[src/rtl/led_seq_pkg.sv]
// Shared encodings for the LED rotation sequencer.
// Modes, FSM states and direction constants.
package led_seq_pkg;

  typedef enum logic [1:0] {
    MODE_HOLD = 2'd0,
    MODE_FWD  = 2'd1,
    MODE_REV  = 2'd2,
    MODE_PING = 2'd3
  } mode_e;

  typedef enum logic [1:0] {
    ST_IDLE      = 2'd0,
    ST_START     = 2'd1,
    ST_WAIT_DONE = 2'd2,
    ST_ADVANCE   = 2'd3
  } state_e;

  localparam logic DIR_UP   = 1'b0;
  localparam logic DIR_DOWN = 1'b1;

endpackage

[src/rtl/rotation_step_calc.sv]
// Combinational next-offset/next-dir/wrap computation.
// All arithmetic is widened by one bit before comparing.
module rotation_step_calc
  import led_seq_pkg::*;
#(
  parameter int NUM_LEDS = 8,
  parameter int IDX_W    = $clog2(NUM_LEDS)
) (
  input  logic [IDX_W-1:0] offset,
  input  logic             dir,
  input  mode_e            mode,
  input  logic [IDX_W-1:0] step,
  output logic [IDX_W-1:0] next_offset,
  output logic             next_dir,
  output logic             wrap,
  output logic             moves
);

  localparam logic [IDX_W:0] LEDS = (IDX_W+1)'(NUM_LEDS);
  localparam logic [IDX_W:0] LAST = LEDS - 1'b1;

  logic [IDX_W:0] off_ext;
  logic [IDX_W:0] s_ext;
  logic [IDX_W:0] sum;

  assign off_ext = {1'b0, offset};
  assign s_ext   = {1'b0, step};
  assign sum     = off_ext + s_ext;

  // Select the step/wrap/bounce result for the current mode.
  always_comb begin
    next_offset = offset;
    next_dir    = dir;
    wrap        = 1'b0;
    moves       = 1'b0;
    unique case (mode)
      MODE_HOLD: begin
        moves = 1'b0;
      end
      MODE_FWD: begin
        moves    = 1'b1;
        next_dir = DIR_UP;
        if (sum >= LEDS) begin
          next_offset = IDX_W'(sum - LEDS);
          wrap        = 1'b1;
        end else begin
          next_offset = IDX_W'(sum);
        end
      end
      MODE_REV: begin
        moves    = 1'b1;
        next_dir = DIR_DOWN;
        if (off_ext < s_ext) begin
          next_offset = IDX_W'(off_ext + LEDS - s_ext);
          wrap        = 1'b1;
        end else begin
          next_offset = IDX_W'(off_ext - s_ext);
        end
      end
      MODE_PING: begin
        moves = 1'b1;
        if (dir == DIR_UP) begin
          if (sum > LAST) begin
            next_offset = IDX_W'(LAST);
            next_dir    = DIR_DOWN;
            wrap        = 1'b1;
          end else begin
            next_offset = IDX_W'(sum);
          end
        end else begin
          if (off_ext < s_ext) begin
            next_offset = '0;
            next_dir    = DIR_UP;
            wrap        = 1'b1;
          end else begin
            next_offset = IDX_W'(off_ext - s_ext);
          end
        end
      end
    endcase
  end

endmodule

[src/rtl/led_rotation_sequencer.sv]
// Frame-synchronous rotation offset sequencer.
// Requests frames, counts holds and advances the offset.
module led_rotation_sequencer
  import led_seq_pkg::*;
#(
  parameter int NUM_LEDS = 8,
  parameter int IDX_W    = $clog2(NUM_LEDS),
  parameter int HOLD_W   = 8
) (
  input  logic              clk,
  input  logic              reset,
  input  logic              clear,
  input  logic              enable,
  input  logic [1:0]        mode,
  input  logic [IDX_W-1:0]  step_by,
  input  logic [HOLD_W-1:0] hold_frames,
  input  logic              frame_done,
  output logic              frame_start,
  output logic [IDX_W-1:0]  offset,
  output logic              dir,
  output logic              step_pulse,
  output logic              wrap_pulse,
  output logic              busy
);

  localparam logic [IDX_W:0] LAST = (IDX_W+1)'(NUM_LEDS - 1);

  state_e            state;
  logic [HOLD_W-1:0] frame_cnt;

  logic [IDX_W:0]    step_ext;
  logic [IDX_W-1:0]  step_s;
  logic [HOLD_W:0]   hold_eff;
  logic [HOLD_W:0]   cnt_next;
  logic              hold_due;

  logic [IDX_W-1:0]  calc_offset;
  logic              calc_dir;
  logic              calc_wrap;
  logic              calc_moves;

  // Clamp step to ring length and decide if the hold is used up.
  always_comb begin
    step_ext = {1'b0, step_by};
    step_s   = step_by;
    if (step_ext > LAST) begin
      step_s = IDX_W'(LAST);
    end
    hold_eff = {1'b0, hold_frames};
    if (hold_frames == '0) begin
      hold_eff = (HOLD_W+1)'(1);
    end
    cnt_next = {1'b0, frame_cnt} + 1'b1;
    hold_due = (cnt_next >= hold_eff);
  end

  rotation_step_calc #(
    .NUM_LEDS (NUM_LEDS),
    .IDX_W    (IDX_W)
  ) u_calc (
    .offset      (offset),
    .dir         (dir),
    .mode        (mode_e'(mode)),
    .step        (step_s),
    .next_offset (calc_offset),
    .next_dir    (calc_dir),
    .wrap        (calc_wrap),
    .moves       (calc_moves)
  );

  // FSM, hold counter and all registered outputs.
  always_ff @(posedge clk or negedge reset) begin
    if (!reset) begin
      state       <= ST_IDLE;
      frame_cnt   <= '0;
      offset      <= '0;
      dir         <= DIR_UP;
      frame_start <= 1'b0;
      step_pulse  <= 1'b0;
      wrap_pulse  <= 1'b0;
      busy        <= 1'b0;
    end else if (clear) begin
      state       <= ST_IDLE;
      frame_cnt   <= '0;
      offset      <= '0;
      dir         <= DIR_UP;
      frame_start <= 1'b0;
      step_pulse  <= 1'b0;
      wrap_pulse  <= 1'b0;
      busy        <= 1'b0;
    end else begin
      frame_start <= 1'b0;
      step_pulse  <= 1'b0;
      wrap_pulse  <= 1'b0;
      unique case (state)
        ST_IDLE: begin
          if (enable) begin
            state       <= ST_START;
            frame_start <= 1'b1;
            busy        <= 1'b1;
          end
        end
        ST_START: begin
          state <= ST_WAIT_DONE;
        end
        ST_WAIT_DONE: begin
          if (frame_done) begin
            if (hold_due) begin
              frame_cnt <= '0;
              state     <= ST_ADVANCE;
            end else begin
              frame_cnt <= HOLD_W'(cnt_next);
              if (enable) begin
                state       <= ST_START;
                frame_start <= 1'b1;
              end else begin
                state <= ST_IDLE;
                busy  <= 1'b0;
              end
            end
          end
        end
        ST_ADVANCE: begin
          offset     <= calc_offset;
          dir        <= calc_dir;
          step_pulse <= calc_moves;
          wrap_pulse <= calc_wrap;
          if (enable) begin
            state       <= ST_START;
            frame_start <= 1'b1;
          end else begin
            state <= ST_IDLE;
            busy  <= 1'b0;
          end
        end
      endcase
    end
  end

endmodule

[config.mk]
export PLATFORM = ihp-sg13g2
export DESIGN_NAME = led_rotation_sequencer
export DESIGN_NICKNAME = d
export VERILOG_FILES = /design/src/rtl/led_seq_pkg.sv /design/src/rtl/rotation_step_calc.sv /design/src/rtl/led_rotation_sequencer.sv
export SDC_FILE = /design/constraint.sdc
export NUM_CORES = 1
export LEC_CHECK = 0
export ABC_AREA = 1
export CAP_MARGIN = 20
export CELL_PAD_IN_SITES_DETAIL_PLACEMENT = 1
export CELL_PAD_IN_SITES_GLOBAL_PLACEMENT = 1
export CORE_MARGIN = 24
export CORE_UTILIZATION = 48
export CTS_BUF_LIST = sg13g2_buf_4
export DETAILED_ROUTE_END_ITERATION = 6
export DONT_BUFFER_PORTS = 1
export PLACE_DENSITY_LB_ADDON = 0.08
export REMOVE_ABC_BUFFERS = 1
export SYNTH_ARGS = -nofsm -noshare
export SYNTH_HDL_FRONTEND = slang
export SYNTH_SLANG_ARGS = --single-unit
[constraint.sdc]
create_clock -name clk -period 1.48 [get_ports clk]
set_input_delay 0 -clock clk [delete_from_list [all_inputs] [get_ports clk]]
set_output_delay 0 -clock clk [all_outputs]
set_load 0.01 [all_outputs]
[After elaboration in Yosys (flattened, before gate mapping)]
Cells that the tools add are included.
Storage, ports and cells
  output and inout port bits: 8
  logic and storage cells: 86
  flip-flop bits (word level): 18
Cells by class
  reduce and logical (&&, ||, !) cells: 14
  add/sub/neg operators: 6
  equality and inequality tests: 9
  muxes and demuxes: 45
  magnitude comparators: 4
Operator list (count)
  two-way mux 8 bit: 5
  two-way mux 1 bit: 22
  two-way mux 3 bit: 7
  adder 8 x 1 -> 9 bit, second input constant: 1
  greater-or-equal comparator 9 bit: 1
  != test 3 bit, second input constant: 3
  case mux 1 bit (3 select lines): 3
  case mux 3 bit (3 select lines): 1
  equality test 2 bit, second input constant: 4
  zero test 8 bit: 1
  two-way mux 2 bit: 4
  case mux 2 bit (4 select lines): 1
  nonzero test 4 bit: 2
  AND reduction 2 bit: 3
  nonzero test 2 bit: 3
  subtractor 3 bit: 2
  adder 3 x 3 -> 4 bit: 1
  equality test 2 x 1 -> 1 bit, second input constant: 2
  greater-or-equal comparator 4 bit, second input constant: 1
  > comparator 4 x 3 -> 1 bit, second input constant: 1
  zero test 2 bit: 2
  case mux 1 bit (2 select lines): 2
  AND reduction 4 bit: 1
  adder 3 x 1 -> 3 bit, second input constant: 1
  4 further kinds: 4

[Longest topological paths before layout]
Gate-level depths: netlist of the first run.
  depth in word-level cells: 7
  gate-level depth with buffers: 17

[Modules after synthesis]
Synthesis of the first run repeated with hierarchy kept, for this count alone.
Second synthesis, totals
  cell total of the unflattened synthesis: 206
  area total of the unflattened synthesis: 2451.3 um2
Modules (own cells, without submodules)
  led_rotation_sequencer: instances 1, area each 1912.4 um2, cells each 143
  rotation_step_calc: instances 1, area each 538.9 um2, cells each 63

[Least setup slack after synthesis of the first run]
OpenSTA, ideal clock, no wires.
  path type: register to register
  start point: register frame_cnt[0]
  end point: register frame_cnt[2]
  period minus slack after synthesis: 1300 ps
  data required time: 1350 ps
  cell stages (with the launch flop): 13
  arrival: 1170 ps
  setup slack: 180 ps
  setup time: 130 ps
  path through: dfrbpq_1 -> nand2_2 -> nor2_2 -> nand4_1 -> inv_1 -> nand2_2 -> xnor2_1 -> a22oi_1 -> nand2_1 -> nand2_2 -> nor2_2 -> nand4_1 -> o21ai_1
On the way
  cells in the longest elaborated chain, start to end: 6
Ends and longest elaborated chain
  start: declaration: line led_rotation_sequencer.sv:29  | logic [HOLD_W-1:0] frame_cnt;
  start signal: assignment: line led_rotation_sequencer.sv:112  | frame_cnt <= HOLD_W'(cnt_next);
  adder 8 x 1 -> 9 bit (*): line led_rotation_sequencer.sv:53  | cnt_next = {1'b0, frame_cnt} + 1'b1;
  greater-or-equal comparator 9 bit: line led_rotation_sequencer.sv:54  | hold_due = (cnt_next >= hold_eff);
  two-way mux 8 bit (*): line led_rotation_sequencer.sv:108  | if (hold_due) begin
  two-way mux 8 bit (*): line led_rotation_sequencer.sv:107  | if (frame_done) begin
  two-way mux 8 bit (*): line led_rotation_sequencer.sv:95  | unique case (state)
  two-way mux 8 bit (*): line led_rotation_sequencer.sv:82  | end else if (clear) begin
Mark *: on every way between the ends. The rest lies on a longest branch, timed or not. The select of a mux whose other input is x is not followed.
A chain may end at the register's enable or synchronous reset.

[Final worst setup path of the first run]
  start point: register frame_cnt[1]
  end point: register frame_cnt[4]
Same word-level chain as after synthesis.

==> results.cfg, run 1 <==
[power]
power_density_mw_per_mm2 = 446.9
ir_drop_uv = 5793
leakagePower_nw = 97.27
fin_total_pwr_w = 0.001151

[global_routing]
gr-total-overflow = 0
grt.busiest_layer = Metal2
grt_antenna_before_repair = 0
gr-usage-metal3 = 0.07648
grt_max_degree = 19
use_metal2 = 0.1357
grt_pass1_wl_mm = 7.704
grtUsageTotal = 0.05128
grt_pass1_vias = 1283
use_metal4 = 0

[floorplanning]
ios = 26
dieWidth_um = 115.8
tapCellCount = 0
die_y_um = 115.8
core-area_sq_mm = 0.004349
start_util = 0.5073
dieArea_sq_mm = 0.01341
rows = 17

[setup_path]
critPathKind = flip-flop to flip-flop
endpoint_kind = flip-flop
cp_num_buf_inv = 2
cp_common_cell = nand2_2
crit_path_top_delay_cell = dfrbpq_2
cp_top_family = simple AND/OR/NAND/NOR gates
crit_fanout = 4
slowest_delay_ps = 200
path_cells = buf_2 > nand3_1 > xnor2_1 > a21oi_1 > nand2_1 > nand2_1 > nand2_1 > nand2_2 > nand2_2 > nand2_2 > nand2_2 > nor2_2 > buf_2 > nand4_1 > o21ai_1
cp_data_required_time_ps = 1540
cp-start-kind = flip-flop
arrival_ps = 1630

[placed_design]
pre_cts_ws_ps = -54.11
portBuffers = 0
routabilityCongestion = 0.4833
dpl_cell_area_sq_mm = 0.002228
dp_hpwl_mm = 3.648

[timing]
worstMarginPinSlew_ps = 244.7
worst_slack_ps = -89.02
setup_violations = 11
drv_slew = 0
period_share = 1.060
drv_fanout = 0
hold-worst-slack_ps = 9.990
max_freq_mhz = 637.3
setup_tns_ps = -637.7
fin_crit_ps = 1569
max-slew-margin-rel = 0.9024
clock_skew_ps = 2.853
hold_violations = 0
rsz0062_at_grt = yes

[logic_synthesis]
synth_top_area_frac = 0.3997
yosysSeqAreaShare = 0.3997
syn_area_sq_mm = 0.002206
post-synth-top-count-cell = nand2_1
ys_ff_latch = 18
yosysTopAreaCell = dfrbpq_1
synth-main-ff-cell = dfrbpq_1
avgSynthCellArea_sq_um = 12.68
synth_common_cells = nand2_1 (34), inv_1 (22), dfrbpq_1 (18), nor2_1 (18), o21ai_1 (17)
netlist_instances = 174
yosysUniqueCellTypes = 22
ys_top_cells_by_area = dfrbpq_1 (40%), nand2_1 (11%), o21ai_1 (7.0%)
synth_warnings = 1

[routing]
dr.pass1.iters = 4
wl_per_cell_um = 25.16
vias = 1241
detail-route-antenna-nets = 0
drtIter0Drc = 45
post_drt_via_cell_ratio = 5.910
wl_mm = 5.283
route.detailed.drc = 0

[run_status]
outcome = finished, violations left
violations = setup timing

[finish]
syn2layout_area_growth_pct = 16.78
antenna_cells = 0
nets = 228
drive_gt1_frac = 0.1381
n_fill_cell = 335
final_area_sq_mm = 0.002576

[clock_tree]
cts_max_level = 2
cts_tree = built
clkLatencyLatePin_ps = 190
clk_pin_slew_ps = 40
cts_num_sinks = 18
clock_path_buffers = 2
cts_buffers = 5
root_buffer = buf_4

[hold_path]
hp-class = input port to flip-flop

[run]
max_cap_viol_count = 0
==> sequential cells by signal, summed over array words and instances, names as in the netlist <==
name,cells
frame_cnt,8
offset,3
state,2
busy,1
dir,1
frame_start,1
step_pulse,1
wrap_pulse,1
==> per-layer routing <==
layer	part of all wire	up-vias	routed length (um)
Metal5	0	-	0
Metal4	0.0074	0	39
Metal3	0.40	12	2092
Metal2	0.60	573	3150
Metal1	-	656	-
==> report_power, final <==
part	switching (W)	total [W]	internal, W
sequential	0.0000239	0.000731	0.000707
combinational	0.000106	0.000178	0.0000710
clock	0.000115	0.000243	0.000128
==> per-stage QoR <==
stage          utilization  instances
2_1_floorplan            -        172
3_3_place_gp        0.5123        177
3_5_place_dp        0.5123        177
4_1_cts             0.5640        199
5_1_grt             0.5924        210
6_report            0.5924        210
==> worst min-delay path, delay by kind of cell <==
family	cells	cell delay, ps
AO/OA/AOI/OAI	2	110
AND/OR/NAND/NOR	1	50
==> cell usage in the layout, fill, tap and decap left out <==
master,n
nand2b_1,3
inv_1,24
nand4_1,5
o21ai_1,17
a21oi_1,8
xor2_1,2
buf_2,2
inv_2,1
dlygate4sd3_1,3
buf_1,25
inv_4,1
nor3_1,4
nand3_1,12
buf_4,6
dfrbpq_2,3
nor2_2,5
nand2_1,30
nand3b_1,4
nand2_2,9
a21o_1,3
a22oi_1,3
dfrbpq_1,15
and2_1,1
a21oi_2,2
nor2b_1,2
xnor2_1,4
nor2_1,16
==> cells by family after synthesis <==
kind of cell              Yosys count  synth area share
buffers and inverters              26           0.06908
DFF                                18            0.3997
and+or+nand+nor                    91            0.3487
xor gates and xnor gates            6           0.03948
AOI/OAI and AO/OA                  33            0.1430
==> path summary, 6_finish.rpt <==
kind                         startpoint            to  slack, ps  cells after the start
setup / recovery           frame_cnt[1]  frame_cnt[4]        -90                     15
max in group asynchronous         reset  frame_cnt[0]        500                      3
hold reg to reg                state[1]    wrap_pulse        330                      2
hold / removal                  mode[1]    wrap_pulse         10                      3
setup reg to reg           frame_cnt[1]  frame_cnt[4]        -90                     15
min in group asynchronous         reset    step_pulse        390                      1
==> area by class of cell <==
type | count | area, sq um | share of cell area
Sequential cell | 18 | 887.2 | 0.3444
Multi-Input combinational cell | 130 | 1205 | 0.4676
Clock buffer | 5 | 72.58 | 0.02817
Timing Repair Buffer | 31 | 263.1 | 0.1021
Clock inverter | 2 | 10.89 | 0.004225
Inverter | 24 | 137.9 | 0.05352
==> what timing repair did <==
item,CTS,global route
hold buffers,3,0
pin swaps,5,13
gates resized for setup,2,10
setup endpoints to repair,10,15
setup buffers,12,9
hold endpoints to repair,24,0
(Power assumes the default switching activity.)
==> run 2, diff against run 1 <==
HOLD_SLACK_MARGIN = 0.03   (was default)
==> run 2 against run 1 <==
Net effect:
- the flow still finishes with violations (setup timing)
- sequential share of layout area decreased by 0.69 points
- wire length is 3.1% higher
- cell area grew 2.0%
- hold slack improved by 27 ps
- final cell count rose by 1.4%
- clock-buffer cell count is the same
- power grew 0.66%
- clock skew about the same
- critical endpoint unchanged
- largest cell class unchanged
- largest power group unchanged
==> results.cfg, run 2 (synthesized netlist as in run 1, its figures left out) <==
[run_status]
outcome = finished, violations left
violations = setup timing

[clock_tree]
clock_path_buffers = 2
clkLatencyLatePin_ps = 190
clk_pin_slew_ps = 40
root_buffer = buf_4
cts_num_sinks = 18
cts_max_level = 2
cts_tree = built
cts_buffers = 5

[floorplanning]
tapCellCount = 0
die_y_um = 115.8
ios = 26
core-area_sq_mm = 0.004349
dieArea_sq_mm = 0.01341
dieWidth_um = 115.8
rows = 17
start_util = 0.5073

[finish]
largest_reg_flops = 8
nets = 231
most-common-layout-cells = nand2_1 (30), buf_1 (25), inv_1 (24), o21ai_1 (17)
drive_gt1_frac = 0.1408
n_fill_cell = 333
largestRegisters = frame_cnt: 8 flops, offset: 3 flops, state: 2 flops
fin_util = 0.6045
layout_commonest_cell = nand2_1
syn2layout_area_growth_pct = 19.16
multi_input_area_sq_mm = 0.001208
antenna_cells = 0
fin_cells = 213
regArea_sq_um = 887.2
top_register = frame_cnt

[run]
max_cap_viol_count = 0

[routing]
dr.pass1.iters = 4
route.metal4.wl_um = 83
vias = 1267
wl_per_cell_um = 25.57
detail-route-antenna-nets = 0
wl_mm = 5.446
post_drt_via_cell_ratio = 5.948
route.detailed.drc = 0
metal3WireLength_mm = 2.130
drt-metal2-wl_mm = 3.232
drtIter0Drc = 34

[timing]
rsz0062_at_grt = yes
max-slew-margin-rel = 0.9048
hold_violations = 0
worst_slack_ps = -97.73
setup_violations = 11
period_share = 1.066
clock_skew_ps = 2.870
drv_slew = 0
worstMarginPinSlew_ps = 238.6
max_freq_mhz = 633.8
fin_crit_ps = 1578
drv_fanout = 0
setup_tns_ps = -664.3

[setup_path]
cp_data_required_time_ps = 1540
ff2ff_path_depth = 15
cp-start-kind = flip-flop
r2r_start = frame_cnt[1]
arrival_ps = 1640
critPathKind = flip-flop to flip-flop
crit_fanout = 4
endpoint_kind = flip-flop
r2r_end = frame_cnt[4]
rrSetupSlack_ps = -100

[placed_design]
portBuffers = 0
dp.cells = 177
pre_cts_ws_ps = -54.11
routabilityCongestion = 0.4833
dp_hpwl_mm = 3.648

[global_routing]
grt_pass1_wl_mm = 7.948
gr-total-overflow = 0
grt_antenna_before_repair = 0
grt_max_degree = 19
grt_pass1_vias = 1309
grtUsageTotal = 0.05292

[hold_path]
hold_start = clear
holdPathStages = 2
hp-class = input port to flip-flop
hold_end = frame_cnt[1]

[power]
switching_share = 0.2138
power_density_mw_per_mm2 = 440.8
comb_power_share = 0.159
ir_drop_uv = 5803
internal_power_w = 0.0009111
power.switching_w = 0.0002478
clockPowerShare = 0.210
seqPwrFrac = 0.631
leakagePower_nw = 94.20
run 2: changes by cell type in the layout (fill, tap and decap cells not counted), sizes merged:
cell	delta
dlygate4sd3	+3
run 2: cell type report:
| class | count | share of cell area |
|---|---|---|
| Multi-Input combinational cell | 130 | 0.4596 |
| Sequential cell | 18 | 0.3375 |
| Timing Repair Buffer | 34 | 0.1187 |
| Inverter | 24 | 0.05245 |
| Clock buffer | 5 | 0.02761 |
| Clock inverter | 2 | 0.004141 |
run 2: power groups by stage:
stage / Combinational (W) / Clock (W) / Sequential, W
6_report: 0.000185 / 0.000243 / 0.000731
5_1_grt: 0.000207 / 0.000268 / 0.000735
3_5_place_dp: 0.000132 / 0 / 0.000738
2_1_floorplan: 0.000104 / 0 / 0.000731
4_1_cts: 0.000166 / 0.000247 / 0.000728
3_3_place_gp: 0.000125 / 0 / 0.000737
run 2: worst max-delay path: stages (launching register included):
cell      delay (ps)
dfrbpq_2         200
buf_2             80
nand3_1          150
xnor2_1          190
a21oi_1          110
nand2_1           60
nand2_1           40
nand2_1           70
nand2_2           40
nand2_2           50
nand2_2           30
nand2_2           60
nor2_2            80
buf_2            110
nand4_1          110
o21ai_1           60
run 2: worst max-delay path by stage:
stage / startpoint / to / slack (ps) / depth (start not counted)
final: frame_cnt[1] / frame_cnt[4] / -100 / 15
after global routing: frame_cnt[1] / frame_cnt[4] / -210 / 15
after CTS: frame_cnt[1] / frame_cnt[4] / 3 / 13
after detailed placement: frame_cnt[0] / frame_cnt[2] / -50 / 12
after global placement: frame_cnt[1] / frame_cnt[2] / 8 / 12
after floorplan: frame_cnt[0] / frame_cnt[2] / 180 / 12
run 2: what timing repair did:
action	in CTS	in global routing
hold endpoints to repair	27	0
hold buffers	6	0
setup endpoints to repair	10	15
setup buffers	12	9
gates resized for setup	2	11
pin swaps	5	13
run 2: per-stage QoR:
step	power, W	hold WS, ps	instance area, sq um
3_3_place_gp	0.0008620	77.25	2228
5_1_grt	0.001210	35.13	2629
3_5_place_dp	0.0008698	80.49	2228
6_report	0.001159	37.16	2629
4_1_cts	0.001141	30.59	2502
2_1_floorplan	0.0008353	58.72	2192
run 2: per-layer routing:
| metal | share of wire | track usage |
|---|---|---|
| Metal5 | 0 | 0 |
| Metal4 | 0.015 | 0 |
| Metal2 | 0.59 | 0.1426 |
| Metal3 | 0.39 | 0.07700 |
==> run 3, diff against run 2 <==
CORE_UTILIZATION = 40   (was 48)
==> run 3 against run 2 <==
Net effect:
- the flow still finishes with violations (setup timing)
- non-clock buffer count up 3
- sequential share of layout area down 0.25 points
- final cell count up 1.4%
- first-iteration DRC count rose to 2.8 times the previous value
- via count down 0.16%
- largest power group unchanged
- critical endpoint is now frame_cnt[1]
- largest cell class unchanged
- clock-buffer cell count unchanged
- sequential cell count unchanged
- core utilization down 7.7 points
- combinational power down 5%
- critical path depth down 1
- clock skew up 1.4 ps
- setup slack better by 93 ps
==> results.cfg, run 3 (synthesized netlist as in run 1, its figures left out) <==
[finish]
final_area_sq_mm = 0.002654
fin_cells = 216
drive_gt1_frac = 0.1389
largestRegisters = frame_cnt: 8 flops, offset: 3 flops, state: 2 flops
antenna_cells = 0
largest_reg_flops = 8
syn2layout_area_growth_pct = 20.31
nets = 234
top_register = frame_cnt
most-common-layout-cells = nand2_1 (29), buf_1 (28), inv_1 (23), o21ai_1 (17), nor2_1 (16)
layout_commonest_cell = nand2_1

[setup_path]
ff2ff_path_depth = 14
startpoint = frame_cnt[1]
rrSetupSlack_ps = -5
crit_path_top_delay_cell = dfrbpq_2
crit_fanout = 8
arrival_ps = 1550
cp_common_cell = nand2_2
endpoint_kind = flip-flop
slowest_delay_ps = 200
cp-start-kind = flip-flop
cp_data_required_time_ps = 1540
critPathKind = flip-flop to flip-flop
r2r_end = frame_cnt[1]
r2r_start = frame_cnt[1]
crit_end = frame_cnt[1]
path_cells = nand2_2 > nor2_2 > nand4_1 > buf_2 > inv_2 > nand2_2 > xnor2_1 > a22oi_1 > nand2_2 > nand2_2 > nor2_2 > buf_1 > nand3b_1 > o21ai_1

[routing]
wl_mm = 5.357
wl_per_cell_um = 24.80
metal3WireLength_mm = 2.111
drt-metal2-wl_mm = 3.175
route.metal4.wl_um = 70
drtIter0Drc = 96
post_drt_via_cell_ratio = 5.856
vias = 1265
top_layer_used = Metal4
route.detailed.drc = 0
detail-route-antenna-nets = 0
dr.pass1.iters = 4

[floorplanning]
start_util = 0.4387
core-area_sq_mm = 0.005030
tapCellCount = 0
dieArea_sq_mm = 0.01495
ios = 26
dieWidth_um = 122.3
rows = 18
die_y_um = 122.3

[timing]
worst_slack_ps = -4.552
drv_slew = 0
setup_violations = 2
clock_skew_ps = 4.281
worstMarginPinSlew_ps = 236.4
hold_violations = 0
rsz0062_at_grt = yes
period_share = 1.003
fin_crit_ps = 1485
setup_tns_ps = -6.786
max_freq_mhz = 673.6
max-slew-margin-rel = 0.9057
drv_fanout = 0

[power]
leakagePower_nw = 135.1
ir_drop_uv = 2990
power_density_mw_per_mm2 = 435.9
fin_total_pwr_w = 0.001157

[clock_tree]
clkLatencyLatePin_ps = 190
cts_num_sinks = 18
clk_pin_slew_ps = 40
cts_buffers = 5
clock_path_buffers = 2
root_buffer = buf_4
cts_max_level = 2
cts_tree = built

[placed_design]
portBuffers = 0
dpl_cell_area_sq_mm = 0.002221
routabilityCongestion = 0.4658
dp_hpwl_mm = 3.614
dp.cells = 176
pre_cts_ws_ps = -29.55

[global_routing]
grt_pass1_vias = 1236
grt_pass1_wl_mm = 7.718
grt_max_degree = 19
grt_antenna_before_repair = 0
gr-total-overflow = 0
grtUsageTotal = 0.04853

[run]
max_cap_viol_count = 0

[hold_path]
holdPathStages = 3
hp-class = input port to flip-flop

[run_status]
outcome = finished, violations left
violations = setup timing
run 3: worst min-delay path by stage:
stage / startpoint / endpoint / slack [ps]
final: clear / offset[0] / 40
after global routing: clear / dir / 60
after CTS: clear / frame_cnt[4] / -20
after detailed placement: clear / wrap_pulse / 70
after global placement: clear / wrap_pulse / 70
after floorplan: clear / wrap_pulse / 60
run 3: report_power, final:
part           switching [W]  internal [W]
sequential         0.0000221      0.000707
clock               0.000124      0.000128
combinational       0.000104     0.0000722
run 3: critical path: cells and delay by family, from the launching register on:
family	cells	cell delay [ps]
AOI/OAI and AO/OA	2	150
DFF	1	200
and+or+nand+nor	8	640
buffers and inverters	3	260
xor gates and xnor gates	1	100
run 3: repair_timing:
item,in CTS,in global routing
hold endpoints to repair,33,4
resized for setup,2,11
endpoints found under the setup margin,8,16
setup buffers,13,13
pin swaps,7,15
hold buffers,6,1
run 3: through the flow:
stage | util | hold slack [ps]
3_5_place_dp | 0.4416 | 69.65
3_3_place_gp | 0.4416 | 67.30
5_1_grt | 0.5278 | 60.00
4_1_cts | 0.4971 | -21.29
6_report | 0.5278 | 38.31
2_1_floorplan | - | 58.72
run 3: area by class of cell:
| type | instances | area, sq um |
|---|---|---|
| clock buffer | 5 | 72.58 |
| clock inverter | 2 | 10.89 |
| fill | 379 | 2375 |
| inverter | 24 | 139.7 |
| multi-input combinational | 130 | 1201 |
| sequential | 18 | 889.1 |
| timing repair buffer | 37 | 341.1 |
run 3: metal layers:
layer   GRT usage  vias to the layer above
Metal2     0.1284                      576
Metal4          0                        0
Metal1          -                      665
Metal5          0                        -
Metal3    0.07240                       24
